`config.mk`:
```
export PLATFORM = asap7
export DESIGN_NAME = control_contador_flat
export DESIGN_NICKNAME = d
export VERILOG_FILES = /design/src/rtl/control_contador_if.sv /design/src/rtl/control_contador.sv /design/src/flat_wrapper.sv
export SDC_FILE = /design/constraint.sdc
export NUM_CORES = 1
export LEC_CHECK = 0
export BUFFER_PORTS_ARGS = -buffer_cell BUFx3_ASAP7_75t_R
export CORE_ASPECT_RATIO = 1.2
export CORE_MARGIN = 2
export CORE_UTILIZATION = 30
export CORNER = WC
export DETAILED_ROUTE_END_ITERATION = 10
export PLACE_DENSITY_LB_ADDON = 0.15
export SETUP_SLACK_MARGIN = 5.0
export SYNTH_ARGS = -nofsm -noshare
export SYNTH_HDL_FRONTEND = slang
export SYNTH_SLANG_ARGS = --single-unit
```
`constraint.sdc`:
```
# times in ps, capacitances in fF
create_clock -name clk -period 434 [get_ports clk]
set_input_delay 0 -clock clk [delete_from_list [all_inputs] [get_ports clk]]
set_output_delay 0 -clock clk [all_outputs]
set_load 1 [all_outputs]
```
`src/rtl/control_contador_if.sv`:
```
// control_contador bus: host controls plus the attached counter's
// value in, the counter clear and status flags out.
interface control_contador_if #(
  parameter int NBITS = 4,
  parameter int VBITS = 8
);
  logic             start;
  logic             stop;
  logic             modo;
  logic [NBITS-1:0] limite;
  logic [NBITS-1:0] cuenta;
  logic             clr;
  logic             fin;
  logic             ocupado;
  logic [VBITS-1:0] vueltas;
  logic [7:0]       errores;

  modport master (
    output start, stop, modo, limite, cuenta,
    input  clr, fin, ocupado, vueltas, errores
  );

  modport slave (
    input  start, stop, modo, limite, cuenta,
    output clr, fin, ocupado, vueltas, errores
  );
endinterface

```
`src/rtl/control_contador.sv`:
```
// Run/stop sequencer for an external contador; one-shot or periodic.
// CONTROL_CHECK_EN adds a sequence checker that drives errores.
module control_contador #(
  parameter int NBITS = 4,
  parameter int VBITS = 8
) (
  input logic            clk,
  input logic            reset,
  control_contador_if.slave bus
);

  typedef enum logic {IDLE, RUN} st_e;

  st_e              st_q, st_d;
  logic [NBITS-1:0] lim_q, lim_d;
  logic             modo_q, modo_d;
  logic             fin_q, fin_d;
  logic [VBITS-1:0] vue_q, vue_d;
  logic             hit;
  logic             go;

  assign hit = (bus.cuenta == lim_q);
  assign go  = bus.start & ~bus.stop;

  // Next state: start from IDLE, stop or terminal match from RUN
  always_comb begin
    st_d   = st_q;
    lim_d  = lim_q;
    modo_d = modo_q;
    fin_d  = 1'b0;
    vue_d  = vue_q;
    unique case (st_q)
      IDLE: begin
        if (go) begin
          st_d   = RUN;
          lim_d  = bus.limite;
          modo_d = bus.modo;
          vue_d  = '0;
        end
      end
      RUN: begin
        if (bus.stop) begin
          st_d = IDLE;
        end else if (hit) begin
          fin_d = 1'b1;
          if (vue_q != '1)
            vue_d = vue_q + 1'b1;
          if (!modo_q)
            st_d = IDLE;
        end
      end
      default: st_d = IDLE;
    endcase
  end

  // Control state registers
  always_ff @(posedge clk or negedge reset) begin
    if (!reset) begin
      st_q   <= IDLE;
      lim_q  <= '0;
      modo_q <= 1'b0;
      fin_q  <= 1'b0;
      vue_q  <= '0;
    end else begin
      st_q   <= st_d;
      lim_q  <= lim_d;
      modo_q <= modo_d;
      fin_q  <= fin_d;
      vue_q  <= vue_d;
    end
  end

  assign bus.clr     = (st_q == IDLE) | bus.stop | hit;
  assign bus.fin     = fin_q;
  assign bus.ocupado = (st_q == RUN);
  assign bus.vueltas = vue_q;

`ifdef CONTROL_CHECK_EN
  logic [NBITS-1:0] pcnt_q;
  logic             pclr_q;
  logic             prun_q;
  logic [7:0]       err_q, err_d;
  logic [NBITS-1:0] exp_cnt;
  logic             bad;

  assign exp_cnt = pclr_q ? '0 : NBITS'(pcnt_q + 1'b1);
  assign bad     = prun_q & (bus.cuenta != exp_cnt);

  // Error count: cleared by an accepted start, else saturating bump
  always_comb begin
    err_d = err_q;
    if (st_q == IDLE && go)
      err_d = '0;
    else if (bad && err_q != 8'hFF)
      err_d = err_q + 8'd1;
  end

  // Remember last cycle's count, clear and run state for the check
  always_ff @(posedge clk or negedge reset) begin
    if (!reset) begin
      pcnt_q <= '0;
      pclr_q <= 1'b1;
      prun_q <= 1'b0;
      err_q  <= '0;
    end else begin
      pcnt_q <= bus.cuenta;
      pclr_q <= bus.clr;
      prun_q <= (st_q == RUN);
      err_q  <= err_d;
    end
  end

  assign bus.errores = err_q;
`else
  assign bus.errores = '0;
`endif

endmodule

```
`src/flat_wrapper.sv`:
```
// flat-port wrapper written by rule: the top's interface ports become plain ports
module control_contador_flat 
#(
  parameter int NBITS = 4,
  parameter int VBITS = 8
)
  (clk, reset, bus_start, bus_stop, bus_modo, bus_limite, bus_cuenta, bus_clr, bus_fin, bus_ocupado, bus_vueltas, bus_errores);
  control_contador_if #(.NBITS(NBITS), .VBITS(VBITS)) bus_i ();
  input logic clk;
  input logic reset;
  input wire logic [$bits(bus_i.start)-1:0] bus_start;
  input wire logic [$bits(bus_i.stop)-1:0] bus_stop;
  input wire logic [$bits(bus_i.modo)-1:0] bus_modo;
  input wire logic [$bits(bus_i.limite)-1:0] bus_limite;
  input wire logic [$bits(bus_i.cuenta)-1:0] bus_cuenta;
  output wire logic [$bits(bus_i.clr)-1:0] bus_clr;
  output wire logic [$bits(bus_i.fin)-1:0] bus_fin;
  output wire logic [$bits(bus_i.ocupado)-1:0] bus_ocupado;
  output wire logic [$bits(bus_i.vueltas)-1:0] bus_vueltas;
  output wire logic [$bits(bus_i.errores)-1:0] bus_errores;
  assign bus_i.start = bus_start;
  assign bus_i.stop = bus_stop;
  assign bus_i.modo = bus_modo;
  assign bus_i.limite = bus_limite;
  assign bus_i.cuenta = bus_cuenta;
  assign bus_clr = bus_i.clr;
  assign bus_fin = bus_i.fin;
  assign bus_ocupado = bus_i.ocupado;
  assign bus_vueltas = bus_i.vueltas;
  assign bus_errores = bus_i.errores;
  control_contador #(.NBITS(NBITS), .VBITS(VBITS)) u_core (.clk(clk), .reset(reset), .bus(bus_i));
endmodule
```
Word-level counts from Yosys, hierarchy flattened
Index checks and enable logic that the tools add are counted.
W data, S select, Z words.
- flip-flop bits (word level): 15
- input port bits: 13
- output and inout bits: 19
- add/subtract/negate cells: 1
- equality and inequality tests: 6
- multiplexer cells: 13
- bitwise logic cells: 5
- reduce and logical (&&, ||, !) cells: 2
- operator list (kind ; number):
    $mux W8 ; 4
    $pmux W8 S2 ; 1
    $add A8 B1 Y8 const B ; 1
    $ne A8 B8 Y1 const B ; 1
    $mux W1 ; 7
    $ne A2 B2 Y1 const B ; 3
    $eq A4 B4 Y1 ; 1
    $reduce_and A4 Y1 ; 1
    $ne A2 B1 Y1 const B ; 1
    $not A1 Y1 ; 2
    $or A1 B1 Y1 ; 2
    $pmux W1 S2 ; 1
    $reduce_and A2 Y1 ; 1
    $and A1 B1 Y1 ; 1

Logic depth before layout (Yosys ltp)
Gate-level depths: netlist (run 1).
- depth in word-level cells: 5
- gate-level depth with buffers: 6

Worst setup path after synthesis (run 1)
OpenSTA, ideal clock, no wires.
- path kind: register to register
- start: register u_core.vue_q[0] (netlist: u_core.bus.vueltas[0])
- end: register u_core.vue_q[1] (netlist: u_core.bus.vueltas[1])
- library setup time: 33.0 ps
- arrival time: 349.4 ps
- path slack: 51.6 ps
- stages on the path, launching flop included: 7
- clock period less this slack: 382.4 ps
- cell sequence: DFFASRHQNx1 > BUFx6f > OR4x1 > OA221x2 > NAND3x1 > AO32x1 > BUFx3
- longest elaborated chain between the ends: 5
- RTL lines (element ; line ; RTL):
    from (decl) ; control_contador.sv:18 ; logic [VBITS-1:0] vue_q, vue_d;
    from (signal assigned) ; control_contador.sv:69 ; vue_q <= vue_d;
    $add A8 B1 Y8 ; control_contador.sv:47 ; vue_d = vue_q + 1'b1;
    $mux W8 ; control_contador.sv:46 ; if (vue_q != '1)
    $mux W8 ; control_contador.sv:44 ; end else if (hit) begin
    $mux W8 ; control_contador.sv:42 ; if (bus.stop) begin
    $pmux W8 S2 ; control_contador.sv:32 ; unique case (st_q)
Parallel ways exist; a longest one is shown, timed or not. The select of a mux whose other input is x is not followed.
A chain may end at the register's enable or synchronous reset.

Final worst setup path (run 1)
- start: register u_core.lim_q[1]
- end: output port bus_clr
- longest elaborated chain between the ends: 2
- RTL lines (element ; line ; RTL):
    from (decl) ; control_contador.sv:15 ; logic [NBITS-1:0] lim_q, lim_d;
    from (signal assigned) ; control_contador.sv:66 ; lim_q <= lim_d;
    $eq A4 B4 Y1 ; control_contador.sv:22 ; assign hit = (bus.cuenta == lim_q);
    $or A1 B1 Y1 ; control_contador.sv:73 ; assign bus.clr = (st_q == IDLE) | bus.stop | hit;
    to (decl) ; flat_wrapper.sv:16 ; output wire logic [$bits(bus_i.clr)-1:0] bus_clr;
Every way passes these cells.

==> key figures, run 1 <==
Layout
  • NumNets Final: around 170
  • Most common cell after layout, fill and taps aside: BUFx2
  • Area grow syn2layout: 36.6%
  • Most frequent cells in the layout: BUFx2, BUFx3, DFFASRHQNx1, TIEHIx1, INVx1
  • Share of cells above drive strength 1: 43.0%
  • Diodes inserted: 0
  • Fillers: 272

Routing
  • Wire per inst: 1.50 um
  • Remaining antenna violation count: 0
  • M3 WL post-DR: approximately 160 um
  • WL M2: roughly 120 um
  • Vias per cell: a little over 5
  • M4 routed WL: 20 um
  • DR pass1 iterations: 2
  • Initial DRC Count: 33
  • Drt drc: 0
  • Drt total wl: 317 um
  • Via count: between 1000 and 1500

Global route
  • First-pass GRT wire length: 515 um
  • Overall Global Routing Usage: under 10%
  • M3 Usage GRT: under 10%
  • Most Crowded Layer GR: M3
  • Number of global-route vias before repair: between 1000 and 1500
  • M4 usage: 1.56%
  • GRT overflow: 0
  • M2 Use GR: 6.56%
  • Largest net degree at the start of global routing: 16

Hold path
  • Hold Path Class: in2reg
  • Cell depth of the worst min-delay path: 4

Logic synthesis
  • Cells after Synth: ~100
  • Largest area contributor in the netlist: DFFASRHQNx1
  • Post-synthesis cell area: 14.0 um^2
  • Synth top area share: between 40% and 50%
  • Synthesized flop and latch total: 15
  • Synth unique cells: 26
  • Avg Inst Size Synth: around 0.13 um^2
  • Synth top area cells: DFFASRHQNx1, BUFx2, NAND3x1
  • Synthesis warning total: 1
  • Sequential area share after synthesis: 40.6%

Timing
  • Fin crit period: about 400 ps
  • Hold Violations, Final: 0
  • Slew headroom: about two fifths
  • Final Max Tran Viols: 0
  • Skew final: a little over 7 ps
  • WHS: around 7.4 ps
  • Worst slew pin tran: 188 ps
  • TNS Setup: 0 ps
  • Fmax: between 2000 and 2500 MHz
  • Unrepaired setup endpoints after global routing: no
  • Tcrit/Tclk final: around 90%
  • Setup violators final: 0

Clocking
  • Clk buf depth: 2
  • CTS buffer count: 3
  • Skew-Pair Late Insertion Delay: 68 ps
  • H-tree depth reported by CTS: 1
  • TritonCTS clock tree: done
  • Clk sink count: 15
  • Clock transition at path regs: 51 ps
  • CTS Root Cell: BUFx2

Worst setup path
  • Top delay family on crit path: simple AND/OR/NAND/NOR gates
  • Crit path largest cell delay: around 110 ps
  • Worst path required time: roughly 430 ps
  • Instance count on the critical path: 4
  • Critical path buffer and inverter count: 1
  • Critical path launch point type: register
  • Crit Path Class: reg2out
  • CP Capture Type: primary output
  • Largest fanout on the critical path: 10
  • Worst Path Arrival: ~400 ps
  • FF-to-FF path depth: 5
  • Critical-path cell list: XOR2x2 > AND4x1 > OR3x1 > BUFx3
  • Slowest CP cell: DFFASRHQNx1

Floorplan
  • Core area: 44.9 um^2
  • Total die area: between 100 and 150 um^2
  • Die Y: approximately 11 um
  • Die X: between 10 and 15 um
  • Initial Util: 31.2%
  • Row count: 27
  • Ports: 32

Place
  • DP HPWL: 252 um
  • GP Congestion: 0.491
  • I/O Buffers: 23

Power
  • Comb power frac: 30.5%
  • Sw frac: a little over a third
  • Switch Pwr: roughly 0.000023 W
  • Internal: 0.0000418 W
  • Static leakage: a little under 200 nW
  • Sequential Power Share: between 40 and 50%
  • Clock Power Share: between 20 and 30%
  • Pwr Density: approximately 3400 nW/um^2
  • Max IR drop VDD: about 820 uV

Flow run
  • Max Cap Viol: 0

Outcome
  • Outcome: completed
worst reg2reg max path, stage delays in order (launching register included):
cell	delay [ps]
DFFASRHQNx1	112
XOR2x2	58
AND4x1	91
BUFx2	64
NAND3x1	17
AO32x1	48
cell usage after synthesis:
cell type,number
OR2x2,1
AOI211x1,1
NAND3x1,4
OR4x1,3
NOR2x1,5
XOR2x2,4
INVx1,13
OA221x2,1
AO32x1,4
AND5x1,1
BUFx3,4
INVx4,1
AND4x1,3
AOI21x1,1
TIEHIx1,1
AO221x1,2
BUFx6f,1
NAND2x1,5
BUFx2,11
AND3x1,4
TIELOx1,1
OR3x1,4
OA21x2,6
DFFASRHQNx1,15
AND2x2,6
AO21x1,2
path summary, 6_finish.rpt:
| path | startpoint | endpoint | slack, ps |
|---|---|---|---|
| max in group asynchronous | reset | u_core.bus.vueltas[3] | 378 |
| worst min register to register | u_core.modo_q | u_core.modo_q | 101 |
| worst max-delay path | u_core.lim_q[1] | bus_clr | 33 |
| worst min-delay path | bus_limite[1] | u_core.lim_q[1] | 7 |
| min in group asynchronous | reset | u_core.bus.vueltas[6] | 20 |
| worst max register to register | u_core.lim_q[1] | u_core.bus.vueltas[3] | 37 |
cells by family (layout without fill, tap and decap cells):
family,after synthesis,count (layout),synth area share (%)
other,2,23,0.625
AO/OA/AOI/OAI,17,17,14.8
XOR/XNOR,4,4,4.58
buffers and inverters,30,63,14.0
flip-flops,15,15,40.6
AND/OR/NAND/NOR,36,36,25.4
what timing repair did:
item                      CTS  global route
hold endpoints to repair   22             0
setup buffers               0             0
resized for setup           0             0
hold buffers               18             0
registers in the layout, indices dropped and copies added, names as in the netlist:
register / cells
u_core.bus.vueltas: 8
u_core.lim_q: 4
u_core.bus.fin: 1
u_core.bus.ocupado: 1
u_core.modo_q: 1
power by group through the flow:
stage	clock, W	sequential (W)	combinational [W]
global placement	0	0.0000272	0.0000176
detailed placement	0	0.0000272	0.0000177
CTS	0.0000188	0.0000265	0.0000199
floorplan	0	0.0000270	0.0000143
finish	0.0000186	0.0000265	0.0000198
global route	0.0000201	0.0000267	0.0000210
per-stage QoR:
stage	power [W]	instance area [um^2]	setup slack (ps)	std cells	util, %
2_1_floorplan	0.0000413	14.9	51.6	125	-
3_3_place_gp	0.0000448	17.5	47.7	190	39.0
3_5_place_dp	0.0000449	17.5	47.5	190	39.0
4_1_cts	0.0000653	19.1	28.6	212	42.6
5_1_grt	0.0000678	19.1	14.2	212	42.6
6_report	0.0000649	19.1	32.7	212	42.6
metal layers:
layer / share of wire, % / vias up
M7: 0 / -
M6: 0 / 0
M5: 4.4 / 0
M4: 6.3 / 22
M3: 51 / 56
M2: 38 / 598
M1: - / 423
final cells by class:
cell class	instances	area, um^2	share of cell area [%]
sequential	15	5.69	29.7
timing repair buffer	45	3.62	18.9
inverter	14	0.656	3.43
tie	23	1.01	5.26
multi-input combinational	57	6.27	32.8
clock inverter	1	0.0875	0.458
clock buffer	3	0.219	1.14
tap	54	1.57	8.24
Note: power is estimated with default switching activity, not from simulation.
==> inputs of run 2 (changes only) <==
- CORE_ASPECT_RATIO: 1.2 -> 1.5
==> run 2 against run 1 <==
Fmax increased by 1.2%. Final cell count increased by 2.4%. Non-clock buffer count decreased by 1. First-iteration DRC count decreased by 36%. Flip-flop and latch count unchanged. Critical path depth unchanged. Global-route usage about the same. Register-to-register slack improved by 6 ps. Utilization increased by 0.45 points. Clock power decreased by 4%. Sequential share of layout area decreased by 0.14 points.
==> key figures, run 2 (same netlist as run 1, synthesis figures left out) <==
Outcome
  • Outcome: completed

Worst setup path
  • Crit Path Class: reg2out
  • Critical path buffer and inverter count: 1
  • Top delay family on crit path: simple AND/OR/NAND/NOR gates
  • FF-to-FF path depth: 5
  • Setup crit start: u_core.lim_q[1]
  • Instance count on the critical path: 4
  • CP Capture Type: primary output
  • CP Capture Point: bus_clr
  • Crit path largest cell delay: approximately 110 ps
  • Slowest CP cell: DFFASRHQNx1
  • Critical-path cell list: XOR2x2 > AND4x1 > OR3x1 > BUFx3
  • Worst Path Arrival: 397 ps
  • Critical path launch point type: register
  • Worst path required time: between 400 and 500 ps
  • Internal reg-to-reg setup slack: 44 ps
  • R2r endpoint: u_core.bus.vueltas[2]
  • Largest fanout on the critical path: 10
  • R2R Path Start: u_core.lim_q[1]

Routing
  • M4 routed WL: 26 um
  • Via count: between 1000 and 1500
  • WL M2: just over 100 um
  • DR pass1 iterations: 2
  • Wire per inst: ~1.5 um
  • Top Layer Used: M5
  • Drt drc: 0
  • Initial DRC Count: 21
  • Vias per cell: ~5
  • M3 WL post-DR: between 150 and 200 um
  • Remaining antenna violation count: 0
  • Drt total wl: about 320 um

Layout
  • NumNets Final: ~170
  • Number of flip-flops in the largest register: 8
  • Most common cell after layout, fill and taps aside: BUFx2
  • Most frequent cells in the layout: BUFx2, BUFx3, DFFASRHQNx1, TIEHIx1, INVx1
  • Diodes inserted: 0
  • Area grow syn2layout: 37.2%
  • Post-route insts no fill: 217
  • Share of cells above drive strength 1: 42.7%

Global route
  • Overall Global Routing Usage: under 10%
  • Largest net degree at the start of global routing: 16
  • GRT overflow: 0
  • First-pass GRT wire length: 523 um
  • Number of global-route vias before repair: 1105

Timing
  • Final Max Tran Viols: 0
  • Hold Violations, Final: 0
  • Skew final: approximately 4.9 ps
  • WHS: between 5 and 6 ps
  • Unrepaired setup endpoints after global routing: no
  • TNS Setup: 0 ps
  • Setup violators final: 0
  • Fmax: between 2000 and 3000 MHz
  • Slew headroom: approximately 42%
  • Fin crit period: slightly below 400 ps
  • Tcrit/Tclk final: approximately nine tenths
  • PnR worst setup slack: around 37 ps
  • Worst slew pin tran: around 180 ps

Floorplan
  • Row count: 30
  • Total die area: approximately 120 um^2
  • Core area: 44.6 um^2
  • Initial Util: a little under a third
  • Die X: approximately 9.6 um
  • Ports: 32
  • Die Y: around 12 um

Place
  • Cells after DPL: just under 200
  • GP Congestion: 0.495
  • I/O Buffers: 23
  • DP HPWL: 258 um
  • Pre-CTS setup slack: 45.8 ps

Clocking
  • TritonCTS clock tree: done
  • Skew-Pair Late Insertion Delay: ~64 ps
  • Resized cells post-CTS: 0
  • Clk buf depth: 2
  • H-tree depth reported by CTS: 1
  • Setup bufs post-CTS: 0
  • CTS Root Cell: BUFx2
  • Clock transition at path regs: between 40 and 50 ps
  • Clk sink count: 15
  • CTS buffer count: 3

Power
  • Pwr Density: between 3000 and 4000 nW/um^2
  • Total power: 0.0000642 W
  • Max IR drop VDD: 1140 uV
  • Static leakage: between 150 and 200 nW

Hold path
  • Hold Path Class: in2async

Flow run
  • Max Cap Viol: 0
## run 2: how the worst min path moves through the flow
stage / end / from / slack [ps] / cells after the start
after floorplan: u_core.bus.fin / reset / -28 / 0
final: u_core.lim_q[0] / reset / 6 / 4
after global routing: u_core.lim_q[3] / reset / 6 / 4
after detailed placement: u_core.bus.vueltas[3] / reset / 9 / 1
after global placement: u_core.bus.vueltas[3] / reset / 9 / 1
after CTS: u_core.lim_q[2] / reset / 6 / 4
## run 2: what timing repair did
item	4_1_cts	5_1_grt
hold endpoints to repair	22	0
hold buffers	17	0
endpoints found under the setup margin	0	0
## run 2: tightest hold or removal path, delay by kind of cell
kind | cells | cell delay, ps
buffers and inverters | 4 | 124
## run 2: per-stage QoR
step,utilization (%),instance area [um^2]
final,43.0,19.2
after global routing,43.0,19.2
after CTS,43.0,19.2
after detailed placement,39.6,17.7
after global placement,39.6,17.7
after floorplan,-,14.9
## run 2: metal layers
| layer | track usage, % | up-vias |
|---|---|---|
| M7 | 0 | - |
| M2 | 5.63 | 568 |
| M3 | 7.62 | 56 |
| M1 | - | 421 |
| M4 | 1.77 | 24 |
| M5 | 1.61 | 0 |
| M6 | 0 | 0 |
## run 2: area by class of cell
type / instances / area (um^2)
tie: 23 / 1.01
fill: 266 / 25.4
timing repair buffer: 44 / 3.54
inverter: 14 / 0.656
tap: 60 / 1.75
multi-input combinational: 57 / 6.27
sequential: 15 / 5.69
clock buffer: 4 / 0.292
## run 2: power by group
part	switching [W]	internal, W	leakage [nW]
combinational	0.00000910	0.0000105	157
clock	0.0000106	0.00000729	3.77
sequential	0.00000181	0.0000248	32.0
==> inputs of run 3 (changes only) <==
- ABC_CLOCK_PERIOD_IN_PS: unset -> 420
- CTS_CLUSTER_SIZE: unset -> 8
- clock period: 434 -> 420 ps (I/O delays scaled with it)
==> run 3 against run 2 <==
Clock skew is 0.92 ps higher. Design area is 0.83% higher. Via count is 3.1% higher. Wire length is 1.3% higher. Global-route usage hardly changed. Largest cell class unchanged. Sequential share of layout area is 0.25 points lower. Hold slack worse by 3.2 ps. Critical path depth stayed put. Count of clock-buffer cells in the layout stayed put. Largest power group unchanged. Flip-flop and latch count stayed put. Setup slack better by 4.9 ps. Utilization is 0.36 points higher.
==> key figures, run 3 (same netlist as run 1, synthesis figures left out) <==
Worst setup path
  • Largest fanout on the critical path: 10
  • Setup crit start: u_core.lim_q[1]
  • Worst path required time: 420 ps
  • Critical path launch point type: register
  • Crit Path Class: reg2out
  • R2R Path Start: u_core.bus.vueltas[4]
  • FF-to-FF path depth: 4
  • Worst Path Arrival: between 300 and 400 ps
  • Internal reg-to-reg setup slack: ~43 ps
  • CP Capture Type: primary output
  • R2r endpoint: u_core.bus.vueltas[6]

Clocking
  • CTS buffer count: 3
  • Clk sink count: 15
  • TritonCTS clock tree: done
  • Clock transition at path regs: around 45 ps
  • Setup bufs post-CTS: 0
  • CTS Root Cell: BUFx2
  • Skew-Pair Late Insertion Delay: between 60 and 70 ps
  • Clk buf depth: 2
  • H-tree depth reported by CTS: 1

Floorplan
  • Initial Util: 31.4%
  • Die Y: roughly 12 um
  • Core area: about 45 um^2
  • Row count: 30
  • Ports: 32
  • Die X: 9.58 um
  • Total die area: ~120 um^2

Layout
  • Area grow syn2layout: 38.3%
  • Number of flip-flops in the largest register: 8
  • Seq. cell area: between 5 and 6 um^2
  • Finished Core Util: 43.4%
  • Most frequent cells in the layout: BUFx2, BUFx3, DFFASRHQNx1, TIEHIx1, INVx1
  • Fillers: about 280
  • Most common cell after layout, fill and taps aside: BUFx2
  • Share of cells above drive strength 1: about 44%
  • NumNets Final: ~170
  • Diodes inserted: 0
  • Multi-input gate area: between 6 and 7 um^2

Global route
  • Number of global-route vias before repair: about 1100
  • Overall Global Routing Usage: approximately 3.4%
  • First-pass GRT wire length: 516 um
  • Largest net degree at the start of global routing: 16
  • GRT overflow: 0

Flow run
  • Max Cap Viol: 0

Timing
  • Skew final: about 6 ps
  • Tcrit/Tclk final: ~90%
  • Worst slew pin tran: approximately 170 ps
  • Final Max Tran Viols: 0
  • Fin crit period: approximately 380 ps
  • Slew headroom: ~45%
  • Hold Violations, Final: 0
  • TNS Setup: 0 ps
  • Fmax: about 2600 MHz
  • Unrepaired setup endpoints after global routing: no
  • Setup violators final: 0

Power
  • Pwr Density: 3450 nW/um^2
  • Static leakage: around 200 nW
  • Max IR drop VDD: roughly 1300 uV
  • Total power: ~0.000067 W

Routing
  • Wire per inst: approximately 1.5 um
  • Via count: 1102
  • DR pass1 iterations: 2
  • Remaining antenna violation count: 0
  • Drt total wl: 322 um
  • Drt drc: 0
  • Vias per cell: between 5 and 6
  • Initial DRC Count: 13

Place
  • GP Congestion: 0.504
  • I/O Buffers: 23
  • DP HPWL: 258 um

Hold path
  • Hold Path Class: in2async

Outcome
  • Outcome: completed
run 3: changes by cell type in the layout (fill, tap and decap cells not counted), sizes merged:
cell  before  now
BUF       48   50
run 3: metal layers:
layer  vias up  global-route usage (%)  routed length (um)
M1         425                       -                   -
M2         596                    6.12                 107
M3          56                    7.39                 167
M4          25                    1.74                  27
M5           0                    1.47                  20
M6           0                       0                   0
M7           -                       0                   0
run 3: worst max-delay path by stage:
| stage | endpoint | slack (ps) |
|---|---|---|
| 6_report | bus_clr | 42 |
| 5_1_grt | bus_clr | 26 |
| 4_1_cts | bus_clr | 16 |
| 3_5_place_dp | u_core.bus.vueltas[3] | 32 |
| 3_3_place_gp | u_core.bus.vueltas[3] | 37 |
| 2_1_floorplan | u_core.bus.vueltas[1] | 38 |
run 3: cell type report:
cell class	instances	area share (%)
multi-input cells	57	32.5
tie cells	23	5.20
well taps	60	9.04
repair buffers	46	19.1
clock buffers	4	1.51
inverters	14	3.39
flip-flops and latches	15	29.4
run 3: what timing repair did:
item / 4_1_cts / 5_1_grt
resized for setup: 0 / 1
endpoints found under the hold margin: 22 / 0
hold buffers: 17 / 0
endpoints found under the setup margin: 0 / 1
run 3: where the power goes:
part	total [W]	switching (W)	internal [W]	leakage, nW
clock	0.0000188	0.0000112	0.00000754	3.77
sequential	0.0000275	0.00000187	0.0000256	32.0
combinational	0.0000206	0.00000944	0.0000110	160
total	0.0000668	0.0000225	0.0000441	196
run 3: critical path, cell delays in order, from the launching register on:
cell	delay [ps]
DFFASRHQNx1	110
XOR2x2	58
AND4x2	79
OR3x1	39
BUFx3	26
run 3: through the flow:
step	std cells	worst slack (ps)	hold slack [ps]	area, um^2
2_1_floorplan	125	37.6	-28.2	14.9
3_3_place_gp	198	37.3	9.34	17.8
3_5_place_dp	198	32.0	9.53	17.8
4_1_cts	219	15.6	5.07	19.3
5_1_grt	219	26.1	5.80	19.4
6_report	219	42.2	2.59	19.4
